<file path="src/rtl/lc3b_types.sv">
// Shared LC-3b pipeline types: word and condition-code types, writeback
// FSM states, regfile mux selects and a select-legality helper.
package lc3b_types;

  typedef logic [15:0] lc3b_word;
  typedef logic [2:0]  lc3b_nzp;

  typedef enum logic [1:0] {
    EMPTY = 2'd0,
    HOLD  = 2'd1,
    READY = 2'd2
  } wb_state_t;

  localparam logic [2:0] WB_SEL_DATA = 3'd0;
  localparam logic [2:0] WB_SEL_PC   = 3'd1;

  // Condition codes after reset: the architectural "zero" state.
  localparam lc3b_nzp NZP_RESET = 3'b010;

  // Only the data and PC mux inputs exist; every other select is reserved.
  function automatic logic wb_sel_legal(input logic [2:0] sel);
    return (sel == WB_SEL_DATA) || (sel == WB_SEL_PC);
  endfunction

endpackage

</file>
<file path="src/rtl/cc_gen.sv">
// Condition-code generator: maps a 16-bit word to one-hot {n,z,p}.
// Purely combinational so any stage can reuse it.
module cc_gen
  import lc3b_types::*;
(
  input  logic [15:0] value,
  output lc3b_nzp     cc
);

  // Negative takes priority via the sign bit, then zero, else positive.
  always_comb begin
    cc = 3'b000;
    if (value[15]) begin
      cc = 3'b100;
    end else if (value == 16'h0000) begin
      cc = 3'b010;
    end else begin
      cc = 3'b001;
    end
  end

endmodule

</file>
<file path="src/rtl/writeback_unit.sv">
// LC-3b writeback stage. Accepts one retiring instruction per handshake,
// waits in HOLD for a late data-memory response on loads, and presents the
// committing entry on the regfile write port for exactly one READY cycle.
// Optional build macro: WB_CC_BYPASS_EN forwards the freshly computed NZP
// combinationally during the commit cycle; without it nzp is the register.
module writeback_unit
  import lc3b_types::*;
(
  input  logic        clk,
  input  logic        reset_n,
  input  logic        mem_valid,
  output logic        wb_ready,
  input  logic [15:0] mem_ir,
  input  logic [15:0] mem_pc,
  input  logic [15:0] mem_alu,
  input  logic        mem_is_load,
  input  logic        mem_load_reg,
  input  logic        mem_load_cc,
  input  logic        mem_dest_r7,
  input  logic [2:0]  mem_wb_sel,
  input  logic        dmem_resp,
  input  logic [15:0] dmem_rdata,
  output logic        regfile_load,
  output logic [2:0]  wb_mux_sel,
  output logic        wb_dest_sel,
  output logic [15:0] wb_data,
  output logic [15:0] wb_pc,
  output logic [15:0] wb_ir,
  output logic [2:0]  nzp,
  output logic        wb_err
);

  wb_state_t state_q, state_d;

  // Pending load fields, held while waiting for the data-memory response.
  logic [15:0] pend_ir_q, pend_ir_d;
  logic [15:0] pend_pc_q, pend_pc_d;
  logic        pend_load_reg_q, pend_load_reg_d;
  logic        pend_load_cc_q, pend_load_cc_d;
  logic        pend_dest_r7_q, pend_dest_r7_d;
  logic [2:0]  pend_wb_sel_q, pend_wb_sel_d;

  // Committing entry; doubles as the registered regfile-port outputs so the
  // port holds its last values between commits.
  logic        regfile_load_q, regfile_load_d;
  logic [2:0]  wb_mux_sel_q, wb_mux_sel_d;
  logic        wb_dest_sel_q, wb_dest_sel_d;
  logic [15:0] wb_data_q, wb_data_d;
  logic [15:0] wb_pc_q, wb_pc_d;
  logic [15:0] wb_ir_q, wb_ir_d;
  logic        load_cc_q, load_cc_d;

  lc3b_nzp     nzp_q, nzp_d;
  logic        wb_err_q, wb_err_d;

  logic        xfer_s;
  logic        commit_legal_s;
  logic        commit_cc_en_s;
  logic [15:0] commit_value_s;
  lc3b_nzp     commit_cc_s;

  assign wb_ready = (state_q != HOLD);
  assign xfer_s   = mem_valid & wb_ready;

  // Next-state, capture and commit-entry selection for the writeback FSM.
  always_comb begin
    state_d         = state_q;
    pend_ir_d       = pend_ir_q;
    pend_pc_d       = pend_pc_q;
    pend_load_reg_d = pend_load_reg_q;
    pend_load_cc_d  = pend_load_cc_q;
    pend_dest_r7_d  = pend_dest_r7_q;
    pend_wb_sel_d   = pend_wb_sel_q;
    regfile_load_d  = 1'b0;
    wb_mux_sel_d    = wb_mux_sel_q;
    wb_dest_sel_d   = wb_dest_sel_q;
    wb_data_d       = wb_data_q;
    wb_pc_d         = wb_pc_q;
    wb_ir_d         = wb_ir_q;
    load_cc_d       = load_cc_q;

    case (state_q)
      EMPTY, READY: begin
        if (xfer_s) begin
          pend_ir_d       = mem_ir;
          pend_pc_d       = mem_pc;
          pend_load_reg_d = mem_load_reg;
          pend_load_cc_d  = mem_load_cc;
          pend_dest_r7_d  = mem_dest_r7;
          pend_wb_sel_d   = mem_wb_sel;
          if (!mem_is_load || dmem_resp) begin
            state_d        = READY;
            regfile_load_d = mem_load_reg & wb_sel_legal(mem_wb_sel);
            wb_mux_sel_d   = mem_wb_sel;
            wb_dest_sel_d  = mem_dest_r7;
            wb_data_d      = mem_is_load ? dmem_rdata : mem_alu;
            wb_pc_d        = mem_pc;
            wb_ir_d        = mem_ir;
            load_cc_d      = mem_load_cc;
          end else begin
            state_d = HOLD;
          end
        end else begin
          state_d = EMPTY;
        end
      end
      HOLD: begin
        if (dmem_resp) begin
          state_d        = READY;
          regfile_load_d = pend_load_reg_q & wb_sel_legal(pend_wb_sel_q);
          wb_mux_sel_d   = pend_wb_sel_q;
          wb_dest_sel_d  = pend_dest_r7_q;
          wb_data_d      = dmem_rdata;
          wb_pc_d        = pend_pc_q;
          wb_ir_d        = pend_ir_q;
          load_cc_d      = pend_load_cc_q;
        end else begin
          state_d = HOLD;
        end
      end
      default: begin
        state_d = EMPTY;
      end
    endcase
  end

  assign commit_legal_s = wb_sel_legal(wb_mux_sel_q);
  assign commit_value_s = (wb_mux_sel_q == WB_SEL_PC) ? wb_pc_q : wb_data_q;
  assign commit_cc_en_s = (state_q == READY) & load_cc_q & commit_legal_s;

  cc_gen u_cc_gen (
    .value (commit_value_s),
    .cc    (commit_cc_s)
  );

  // Condition-code and sticky-error updates at the end of a commit cycle.
  always_comb begin
    nzp_d    = nzp_q;
    wb_err_d = wb_err_q;
    if (commit_cc_en_s) begin
      nzp_d = commit_cc_s;
    end else begin
      nzp_d = nzp_q;
    end
    if ((state_q == READY) && !commit_legal_s) begin
      wb_err_d = 1'b1;
    end else begin
      wb_err_d = wb_err_q;
    end
  end

  // State, pending entry, commit entry and architectural CC registers.
  always_ff @(posedge clk or negedge reset_n) begin
    if (!reset_n) begin
      state_q         <= EMPTY;
      pend_ir_q       <= 16'h0000;
      pend_pc_q       <= 16'h0000;
      pend_load_reg_q <= 1'b0;
      pend_load_cc_q  <= 1'b0;
      pend_dest_r7_q  <= 1'b0;
      pend_wb_sel_q   <= 3'd0;
      regfile_load_q  <= 1'b0;
      wb_mux_sel_q    <= 3'd0;
      wb_dest_sel_q   <= 1'b0;
      wb_data_q       <= 16'h0000;
      wb_pc_q         <= 16'h0000;
      wb_ir_q         <= 16'h0000;
      load_cc_q       <= 1'b0;
      nzp_q           <= NZP_RESET;
      wb_err_q        <= 1'b0;
    end else begin
      state_q         <= state_d;
      pend_ir_q       <= pend_ir_d;
      pend_pc_q       <= pend_pc_d;
      pend_load_reg_q <= pend_load_reg_d;
      pend_load_cc_q  <= pend_load_cc_d;
      pend_dest_r7_q  <= pend_dest_r7_d;
      pend_wb_sel_q   <= pend_wb_sel_d;
      regfile_load_q  <= regfile_load_d;
      wb_mux_sel_q    <= wb_mux_sel_d;
      wb_dest_sel_q   <= wb_dest_sel_d;
      wb_data_q       <= wb_data_d;
      wb_pc_q         <= wb_pc_d;
      wb_ir_q         <= wb_ir_d;
      load_cc_q       <= load_cc_d;
      nzp_q           <= nzp_d;
      wb_err_q        <= wb_err_d;
    end
  end

  assign regfile_load = regfile_load_q;
  assign wb_mux_sel   = wb_mux_sel_q;
  assign wb_dest_sel  = wb_dest_sel_q;
  assign wb_data      = wb_data_q;
  assign wb_pc        = wb_pc_q;
  assign wb_ir        = wb_ir_q;
  assign wb_err       = wb_err_q;

`ifdef WB_CC_BYPASS_EN
  // A branch in decode sees the new CC already in the commit cycle.
  assign nzp = commit_cc_en_s ? commit_cc_s : nzp_q;
`else
  assign nzp = nzp_q;
`endif

endmodule

</file>
<file path="config.mk">
export PLATFORM = ihp-sg13g2
export DESIGN_NAME = writeback_unit
export DESIGN_NICKNAME = d
export VERILOG_FILES = /design/src/rtl/lc3b_types.sv /design/src/rtl/cc_gen.sv /design/src/rtl/writeback_unit.sv
export SDC_FILE = /design/constraint.sdc
export NUM_CORES = 1
export LEC_CHECK = 0
export BUFFER_PORTS_ARGS = -buffer_cell sg13g2_buf_2
export CAP_MARGIN = 30
export CORE_ASPECT_RATIO = 1.75
export CORE_MARGIN = 25
export CORE_UTILIZATION = 53
export DETAILED_ROUTE_END_ITERATION = 7
export HOLD_SLACK_MARGIN = 0.1
export PLACE_DENSITY = 0.85
export SLEW_MARGIN = 20
export SYNTH_ARGS = -nofsm -noshare
export SYNTH_HDL_FRONTEND = slang
export SYNTH_SLANG_ARGS = --single-unit
</file>
<file path="constraint.sdc">
create_clock -name clk -period 1.5 [get_ports clk]
set_clock_uncertainty 0.05 [all_clocks]
set_input_delay 0.15 -clock clk [delete_from_list [all_inputs] [get_ports clk]]
set_output_delay 0.15 -clock clk [all_outputs]
set_load 0.01 [all_outputs]
</file>
<file path="ihp-sg13g2_excerpts/config.mk">
# Excerpt of ihp-sg13g2/config.mk
# The design's config.mk overrides what is set with ?=.
export DONT_USE_CELLS += \
sg13g2_lgcp_1 \
sg13g2_sighold \
sg13g2_slgcp_1 \
sg13g2_dfrbp_2
export IO_PLACER_V ?= Metal2
export IO_PLACER_H ?= Metal3
export CORE_MARGIN ?= 17.5
export PLACE_DENSITY ?= 0.65
export MIN_ROUTING_LAYER    ?= Metal2
export MAX_ROUTING_LAYER    ?= Metal5
</file>
<file path="ihp-sg13g2_excerpts/tech.lef">
# Excerpt of ihp-sg13g2/lef/sg13g2_tech.lef
LAYER Metal1
  TYPE ROUTING ;
  DIRECTION HORIZONTAL ;
  PITCH 0.42 ;
  WIDTH 0.16 ;
END Metal1
LAYER Metal2
  TYPE ROUTING ;
  DIRECTION VERTICAL ;
  PITCH 0.48 ;
  WIDTH 0.20 ;
END Metal2
LAYER Metal3
  TYPE ROUTING ;
  DIRECTION HORIZONTAL ;
  PITCH 0.42 ;
  WIDTH 0.20 ;
END Metal3
LAYER Metal4
  TYPE ROUTING ;
  DIRECTION VERTICAL ;
  PITCH 0.48 ;
  WIDTH 0.20 ;
END Metal4
LAYER Metal5
  TYPE ROUTING ;
  DIRECTION HORIZONTAL ;
  PITCH 0.42 ;
  WIDTH 0.20 ;
END Metal5
# Excerpt of ihp-sg13g2/lef/sg13g2_stdcell.lef
SITE CoreSite
  CLASS CORE ;
  SIZE 0.48 BY 3.78 ;
END CoreSite
</file>
<file path="ihp-sg13g2_excerpts/setRC.tcl">
# Excerpt of ihp-sg13g2/setRC.tcl
# kohm/um and pF/um, for estimates until the routed wires are extracted.
set_layer_rc -layer Metal2 -resistance 2.53519E-03 -capacitance 1.69121E-04
set_layer_rc -layer Metal3 -resistance 1.54329E-03 -capacitance 1.82832E-04
set_layer_rc -layer Metal4 -resistance 6.31424E-04 -capacitance 1.66454E-04
set_layer_rc -layer Metal5 -resistance 6.84051E-04 -capacitance 8.57431E-05
set_wire_rc -signal -resistance 2.07259E-03 -capacitance 1.73072E-04
set_wire_rc -clock -resistance 2.48603E-03 -capacitance 1.44812E-04
</file>
<file path="ihp-sg13g2_excerpts/cells.lib">
/* Parts of the Liberty data used for synthesis and timing (excerpt, values as in the source). It
   holds, for a selection of cell families, the type with the most total area after synthesis. It
   also covers part of the worst setup path after synthesis. Delay tables are given for some arcs of
   that path, cut to the rows and columns near its slews and loads. Where several tables fit an
   arc's edges, the slowest sets its delay; tables that set no delay on this path are left out. The
   other tables are samples, cut to their first index points. Everything else is left out. */
/* ihp-sg13g2/lib/sg13g2_stdcell_typ_1p20V_25C.lib */
library (sg13g2_stdcell_typ_1p20V_25C) {
  delay_model : table_lookup;
  capacitive_load_unit (1,pf);
  leakage_power_unit : "1pW";
  time_unit : "1ns";
  voltage_unit : "1V";
  nom_temperature : 25;
  nom_voltage : 1.2;
  operating_conditions (sg13g2_stdcell_typ_1p20V_25C) {
    process : 1;
    temperature : 25;
    voltage : 1.2;
  }
  power_lut_template (POWER_7x7ds1) {
    variable_1 : input_transition_time;
    variable_2 : total_output_net_capacitance;
  }
  lu_table_template (TIMING_DELAY_7x7ds1) {
    variable_1 : input_net_transition;
    variable_2 : total_output_net_capacitance;
  }
  power_lut_template (passive_POWER_7x1ds1) {
    variable_1 : input_transition_time;
  }
  cell (sg13g2_buf_16) {
    area : 45.36;
    cell_leakage_power : 1385.39;
    pin (X) {
      direction : "output";
      function : "A";
    }
    pin (A) {
      direction : "input";
      capacitance : 0.0170499;
    }
  }
  cell (sg13g2_buf_4) {
    area : 14.5152;
    pin (X) {
      direction : "output";
      function : "A";
      timing () {
        related_pin : "A";
        timing_sense : positive_unate;
        timing_type : combinational;
        cell_rise (TIMING_DELAY_7x7ds1) {
          index_1 ("0.0186, 0.0966, 0.174, 0.3294");
          index_2 ("0.001, 0.0936, 0.156");
          values ( \
            "0.0708627, 0.146472, 0.190494", \
            "0.112562, 0.189354, 0.233147", \
            "0.142069, 0.221334, 0.264958", \
            "0.186016, 0.270647, 0.313167" \
          );
        }
      }
    }
    pin (A) {
      direction : "input";
      capacitance : 0.00370215;
    }
  }
  cell (sg13g2_dfrbpq_1) {
    area : 48.9888;
    cell_leakage_power : 510.516;
    pin (Q) {
      direction : "output";
      function : "IQ";
      timing () {
        related_pin : "CLK";
        timing_sense : non_unate;
        timing_type : rising_edge;
        cell_fall (TIMING_DELAY_7x7ds1) {
          index_1 ("0.0186, 0.0966");
          index_2 ("0.001, 0.0234");
          values ( \
            "0.154285, 0.209118", \
            "0.191894, 0.246853" \
          );
        }
      }
    }
    pin (CLK) {
      direction : "input";
      capacitance : 0.00276968;
      internal_power () {
        rise_power (passive_POWER_7x1ds1) {
          index_1 ("0.0186, 0.0966");
          values ( \
            "0.0110468, 0.0106605" \
          );
        }
      }
    }
    pin (D) {
      direction : "input";
      capacitance : 0.00141962;
    }
    pin (RESET_B) {
      direction : "input";
      capacitance : 0.00508666;
    }
    ff (IQ,IQN) {
      clear : "RESET_B'";
      clocked_on : "CLK";
      next_state : "D";
    }
  }
  cell (sg13g2_mux2_1) {
    area : 18.144;
    cell_leakage_power : 246.339;
    pin (X) {
      direction : "output";
      function : "(!S*A0)+(S*A1)";
      timing () {
        related_pin : "A1";
        timing_sense : positive_unate;
        timing_type : combinational;
        cell_fall (TIMING_DELAY_7x7ds1) {
          index_1 ("0.0186, 0.0966, 0.174");
          index_2 ("0.001, 0.0234");
          values ( \
            "0.0969935, 0.171768", \
            "0.128675, 0.204437", \
            "0.152699, 0.230586" \
          );
        }
      }
      timing () {
        related_pin : "S";
        timing_sense : negative_unate;
        timing_type : combinational;
        when : "(A0 * !A1)";
        cell_fall (TIMING_DELAY_7x7ds1) {
          index_1 ("0.0186, 0.0966");
          index_2 ("0.001, 0.0234");
          values ( \
            "0.138607, 0.204684", \
            "0.171992, 0.237997" \
          );
        }
      }
      internal_power () {
        related_pin : "S";
        rise_power (POWER_7x7ds1) {
          index_1 ("0.0186, 0.0966");
          index_2 ("0.001, 0.0234");
          values ( \
            "0.00907677, 0.00945737", \
            "0.00898543, 0.00934673" \
          );
        }
      }
    }
    pin (A0) {
      direction : "input";
      capacitance : 0.00278055;
    }
    pin (A1) {
      direction : "input";
      capacitance : 0.00288461;
    }
    pin (S) {
      direction : "input";
      capacitance : 0.00505031;
    }
  }
  cell (sg13g2_nor2_2) {
    area : 10.8864;
    pin (Y) {
      direction : "output";
      function : "!(A+B)";
      timing () {
        related_pin : "B";
        timing_sense : negative_unate;
        timing_type : combinational;
        cell_rise (TIMING_DELAY_7x7ds1) {
          index_1 ("0.0186, 0.0966");
          index_2 ("0.001, 0.0234, 0.039, 0.0648");
          values ( \
            "0.0310609, 0.0993172, 0.144975, 0.219761", \
            "0.0515849, 0.133242, 0.179925, 0.255235" \
          );
        }
      }
    }
    pin (A) {
      direction : "input";
      capacitance : 0.00580332;
    }
    pin (B) {
      direction : "input";
      capacitance : 0.00560432;
    }
  }
  cell (sg13g2_nor2b_2) {
    area : 12.7008;
    pin (Y) {
      direction : "output";
      function : "!(A+!B_N)";
      timing () {
        related_pin : "B_N";
        timing_sense : positive_unate;
        timing_type : combinational;
        cell_fall (TIMING_DELAY_7x7ds1) {
          index_1 ("0.0186, 0.0966");
          index_2 ("0.001, 0.0468");
          values ( \
            "0.0700496, 0.129777", \
            "0.10684, 0.167617" \
          );
        }
      }
    }
    pin (A) {
      direction : "input";
      capacitance : 0.00567165;
    }
    pin (B_N) {
      direction : "input";
      capacitance : 0.00268047;
    }
  }
  cell (sg13g2_nor4_1) {
    area : 10.8864;
    cell_leakage_power : 99.7618;
    pin (Y) {
      direction : "output";
      function : "!(A+B+C+D)";
    }
    pin (A) {
      direction : "input";
      capacitance : 0.00298675;
    }
    pin (B) {
      direction : "input";
      capacitance : 0.003003;
    }
    pin (C) {
      direction : "input";
      capacitance : 0.00297233;
    }
    pin (D) {
      direction : "input";
      capacitance : 0.00283259;
    }
  }
}
</file>
### Word level (Yosys, flattened, before mapping)

Cells that the tools add are included.

| cells by class | value |
|---|---|
| mux-type cells | 36 |
| bitwise gates (word level) | 5 |
| reductions and logical operators | 16 |
| eq/ne operators | 9 |

Operators by type and width:

| kind | number |
|---|---|
| 16-bit 2-to-1 mux | 11 |
| 16-bit case mux with 2 select lines | 3 |
| 16-bit logical NOT | 1 |
| 3-bit 2-to-1 mux | 4 |
| 3-bit by 1-bit == test with 1-bit output, second input constant | 3 |
| 3-bit logical NOT | 3 |
| 1-bit 2-to-1 mux | 9 |
| 2-bit 2-to-1 mux | 4 |
| 2-bit != test, second input constant | 3 |
| 1-bit case mux with 2 select lines | 3 |
| 3-bit case mux with 2 select lines | 1 |
| 1-bit AND | 5 |
| 1-bit logical OR | 4 |
| 2-bit case mux with 2 select lines | 1 |
| 4-bit AND reduction | 1 |
| 2-bit by 1-bit == test with 1-bit output, second input constant | 1 |
| 2-bit == test, second input constant | 1 |
| 1-bit logical NOT | 2 |
| 2-bit logical NOT | 1 |
| 2-bit by 1-bit != test with 1-bit output, second input constant | 1 |
| 2-bit AND reduction | 1 |
| 2-bit nonzero test | 1 |
| 2-bit OR reduction | 1 |
| 1-bit logical AND | 1 |

| storage, ports and cells | value |
|---|---|
| output and inout port bits | 58 |
| register bits | 98 |
| word-level logic and storage cells | 82 |
| input port bits | 75 |

### Longest topological paths before layout

| logic depth | value |
|---|---|
| word-level depth | 6 |
| gate-level depth with buffers | 7 |
| gate-level depth less buffers | 4 |

### Modules after synthesis

Synthesis repeated with hierarchy kept, for this count alone.

| unflattened totals | value |
|---|---|
| cells, all modules | 308 |
| area total of the unflattened synthesis | 8,446.0 um^2 |

Modules (own cells, without submodules):

| module | sequential area each (um^2) | times used | area an instance (um^2) | cells an instance |
|---|---|---|---|---|
| writeback_unit | 4,800.9 | 1 | 8,340.8 | 301 |
| cc_gen | 0.0 | 1 | 105.2 | 7 |

### Worst setup path after synthesis

OpenSTA, ideal clock, no wires.

| timing path | value |
|---|---|
| path kind | register to register |
| from | register state_q[0] |
| to | register wb_data_q[15], in the netlist wb_data[15] |
| slack | 0.454 ns |
| setup time | 0.122 ns |
| clock period less this slack | 1.046 ns |
| data required time | 1.328 ns |
| path buffers | 1 |
| stages on the path, launching flop included | 6 |
| arrival time | 0.874 ns |
| cell sequence | dfrbpq_1 > nor2b_2 > nor2_2 > buf_4 > mux2_1 > mux2_1 |

| between the ends | value |
|---|---|
| cells in the longest elaborated chain, start to end | 4 |
| elaborated cells between the ends (all ways) | 12 |
| classes of those cells | 6 x eq/ne; 1 x mux; 1 x bitwise; 4 x reduce/logical |

RTL lines:

| element | line | RTL |
|---|---|---|
| start, declared | writeback_unit.sv:33 | `wb_state_t state_q, state_d;` |
| start signal, assigned | writeback_unit.sv:172 | `state_q <= state_d;` |
| 2-bit == test, or another cell as far along | writeback_unit.sv:82 | `case (state_q)` |
| 2-bit OR reduction / 1-bit AND (equally long branches) | writeback_unit.sv:82, writeback_unit.sv:63 |  |
| 2-bit != test (no source line) / 2-bit nonzero test (equally long branches) | - |  |
| 4-bit AND reduction (no source line) | - |  |
| end signal, assigned | writeback_unit.sv:182 | `wb_data_q <= wb_data_d;` |
| end, declared | writeback_unit.sv:48 | `logic [15:0] wb_data_q, wb_data_d;` |

Several ways; a longest one is shown, not always the timed one.
A chain may end at the register's enable or synchronous reset.

### Worst setup path after layout

| timing path | value |
|---|---|
| from | register state_q[0] |
| to | register wb_data_q[11], in the netlist wb_data[11] |

Same word-level chain as after synthesis.

### Cells and area after synthesis, for the excerpt's cell types

Instances and area:

| cell | number | total area (um^2) |
|---|---|---|
| dfrbpq_1 | 98 | 4,800.9 |
| mux2_1 | 144 | 2,612.7 |
| buf_16 | 5 | 226.8 |
| nor4_1 | 8 | 87.1 |
| nor2b_2 | 2 | 25.4 |
| buf_4 | 1 | 14.5 |
| nor2_2 | 1 | 10.9 |
| other types (18) | 45 | 462.6 |
| total | 304 | 8,241.0 |

### Worst setup path after synthesis, arc by arc

OpenSTA, ideal clock, no wires.

| launch | value |
|---|---|
| path kind | register to register |
| clock arrival at the launching flip-flop | 0.0000 ns |

Arcs:

| cell | pins | edge in and out | input slew (ns) | fanout | output load (pF) | arc delay (ns) | arrival at the output (ns) |
|---|---|---|---|---|---|---|---|
| dfrbpq_1 | CLK->Q | rise->fall | 0.0000 | 4 | 0.0132 | 0.1752 | 0.1752 |
| nor2b_2 | B_N->Y | fall->fall | 0.0494 | 4 | 0.0171 | 0.1058 | 0.2809 |
| nor2_2 | B->Y | fall->rise | 0.0446 | 7 | 0.0344 | 0.1432 | 0.4241 |
| buf_4 | A->X | rise->rise | 0.1590 | 10 | 0.0510 | 0.1788 | 0.6029 |
| mux2_1 | S->X | rise->fall | 0.0708 | 1 | 0.0028 | 0.1664 | 0.7693 |
| mux2_1 | A1->X | fall->fall | 0.0343 | 1 | 0.0014 | 0.1048 | 0.8741 |

| at the end point | value |
|---|---|
| arrival time | 0.8741 ns |
| data required time | 1.3280 ns |
| slack | 0.4539 ns |

==> metrics.md <==
| Metric | Value |
|---|---|
| Crit path launch type | `flop` |
| VDD IR max | `0.005187 V` |
| Port-buffer cells | `132` |
| Top-area cell type share of the netlist area | `58.26%` |
| Number of vias per cell | `5.933` |
| Syn_nets | `379` |
| Share of total power in sequential cells | `54.5%` |
| Initial antenna violation count | `0` |
| Crit-path max FO | `6` |
| Final instance area | `11,420 sq um` |
| Int Power | `6376 uW` |
| Row cnt | `43` |
| Wl on Metal2 | `10,990 microns` |
| CTS H-tree depth | `4` |
| Antenna diodes | `0` |
| CP Capture Type | `flop` |
| Worst slew pin tran | `0.2423 ns` |
| Core area | `15,210 sq um` |
| FF-to-FF path depth | `5` |
| DP Area | `9404 sq um` |
| Die area | `31,010 sq um` |
| Slew margin rel. | `90.33%` |
| P per Cell Area | `684.5 nW/um^2` |
| Max Fclk | `0.7263 GHz` |
| Run status | `complete, but fails checks` |
| RSZ-0062 raised after global routing | `false` |
| Layout Cells excl Fill | `568` |
| Post-route setup TNS | `0 ns` |
| RePlAce Congestion | `0.5622` |
| Commonest non-fill, non-tap cell in the layout | `mux2_1` |
| Number of global-route vias before repair | `3,707` |
| Netlist Area Pre-Place | `8241 sq um` |
| Hold Path Class | `input port to flop` |
| Psw | `1441 uW` |
| Setup Crit Path Kind | `flop to flop` |
| Area leader, netlist | `dfrbpq_1` |
| Via count | `3,370` |
| Detail Route Antenna Nets | `0` |
| CTS Buffer Depth | `2` |
| Minimum clock period | `1.377 ns` |
| Post-placement cell count | `464` |
| Clk network pwr share | `30.7%` |
| Max-fanout violation count | `1` |
| Area contributors post-synth | `dfrbpq_1, mux2_1, buf_16` |
| Most frequent cells in the layout | `mux2_1, buf_2, dfrbpq_1` |
| Synth cell types | `25` |
| Crit path DAT | `1.51 ns` |
| Syn Area/Cell | `27.11 sq um` |
| Metal4 wire length | `679 microns` |
| Simple-Gate Fraction of Synth Area | `3.941%` |
| Final hold slack | `0.1098 ns` |
| Largest net degree at the start of global routing | `17` |
| Ratio of cells with drive above 1 in the final layout | `28.35%` |
| Tap Count | `0` |
| CTS clk-pin slew, worst paths | `0.03 ns` |
| Max cap viols | `0` |
| Gate Count Post-Synth | `304` |
| Initial drt markers | `178` |
| Nets | `631` |
| CTS tree | `done` |
| Req. time, crit path | `1.63 ns` |
| Yosys warnings | `1` |
| Comb pwr share | `14.8%` |
| Initial Util | `54.17%` |
| Sequential fraction of the synthesis area | `58.26%` |
| Worst R2R Start | `state_q[0]` |
| 1st-pass router iterations | `4` |
| Final hold vios | `0` |
| GR Overflow Total | `0` |
| Finished Core Util | `75.07%` |
| Hold EP | `wb_data[2]` |
| Root buffer cell | `buf_8` |
| Hold Crit Start | `mem_alu[2]` |
| R2R Setup Slk | `0.12 ns` |
| Die Width | `144.3 microns` |
| Synth-to-Final Area Change | `38.59%` |
| Clock sink count | `98` |
| Ports | `133` |
| Mux cell area share after synthesis | `31.70%` |
| Clock latency on the worst-skew pair | `0.30 ns` |
| Routed wl Metal3 | `7068 microns` |
| Hold depth | `3` |
| Failing checks | `fanout limit` |
| Final setup viols | `0` |
| Mean routed wirelength per cell | `32.99 microns` |
| Routed WL | `18,740 microns` |
| Die Y | `215.0 microns` |
| Largest family of logic cells by synthesized area | `multiplexers` |
| FF-to-FF End | `wb_data[11]` |
| First-pass GRT wire length | `27,790 microns` |
| Final Cycle Share | `91.80%` |
| Hpwl dp | `13,290 microns` |
| GRT Total Usage | `8.297%` |
| Num CTS Buffers | `17` |
| Slew Viols, Final | `0` |
| Switching fraction of total power | `18.44%` |
| Post-route DRC | `0` |
| Post-synthesis compound-gate area fraction | `0.9463%` |
| Post-synthesis share of cell area spent on xor and xnor gates | `0%` |
| #FFs+latches synth | `98` |
| Leak | `0.3611 uW` |
[Yosys cell counts]
library cell  count
nor4_1            8
a21o_1            1
nand4_1           1
o21ai_1           5
a21oi_1           1
nor2_1            4
nor3_1            3
dfrbpq_1         98
buf_2             2
nand2b_1          1
nor2b_2           2
nor2_2            1
inv_1             5
nand3b_1          3
a22oi_1           1
buf_16            5
buf_8             4
and3_1            1
mux2_1          144
buf_4             1
nor2b_1           3
or2_1             2
buf_1             5
inv_2             1
and4_1            2
[through the flow]
| step | total power [uW] | worst slack, ns |
|---|---|---|
| floorplan | 4839 | 0.4539 |
| global placement | 5262 | 0.2770 |
| detailed placement | 5306 | 0.2393 |
| CTS | 7836 | 0.1309 |
| global route | 8073 | 0.05395 |
| finish | 7818 | 0.1231 |
[power by group through the flow]
stage | sequential [uW] | combinational, uW | clock [uW]
after detailed placement | 4280 | 1030 | 0
final | 4260 | 1160 | 2400
after global routing | 4300 | 1240 | 2530
after global placement | 4260 | 1000 | 0
after floorplan | 4280 | 556 | 0
after CTS | 4250 | 1150 | 2430
[layer usage]
layer | vias up | share of wire [%] | GRT usage (%)
Metal1 | 1703 | - | -
Metal2 | 1606 | 59 | 23.40
Metal3 | 61 | 38 | 11.16
Metal4 | 0 | 3.6 | 0.3147
Metal5 | - | 0 | 0
[sequential cells by signal (all words and copies together) (netlist names), 2 cells and up]
name           count
state_q            2
pend_wb_sel_q      3
pend_pc_q         16
wb_mux_sel         3
nzp                3
wb_pc             16
wb_ir             16
pend_ir_q         16
wb_data           16
[worst max-delay path by stage]
stage	slack, ns	cells past startpoint	end	start
finish	0.12	5	wb_data[11]	state_q[0]
global route	0.05	5	wb_data[11]	state_q[0]
CTS	0.13	5	wb_data[10]	state_q[0]
detailed placement	0.24	6	wb_data[10]	state_q[0]
global placement	0.28	6	wb_pc[8]	state_q[0]
floorplan	0.45	5	wb_data[15]	state_q[0]
[what timing repair did]
action,4_1_cts,5_1_grt
setup buffers,0,0
hold buffers,72,1
gates resized for setup,0,0
hold endpoints to repair,87,1
[kinds of logic after synthesis]
group	after synthesis
muxes	144
DFF	98
AOI/OAI and AO/OA	8
and+or+nand+nor	31
buffers and inverters	23
[area by class of cell]
type	count	area, sq um
sequential	98	4801
fill	536	3792
multi-input combinational	183	3016
timing repair buffer	250	2745
clock buffer	17	749.3
clock inverter	14	76.20
inverter	6	34.47
[worst max-delay path, stage by stage, from the launching register on]
cell,delay [ns]
dfrbpq_1,0.20
nor2b_2,0.11
nor2_2,0.18
mux2_1,0.21
dlygate4sd3_1,0.39
mux2_1,0.12
Note: power is estimated with default switching activity, not from simulation.
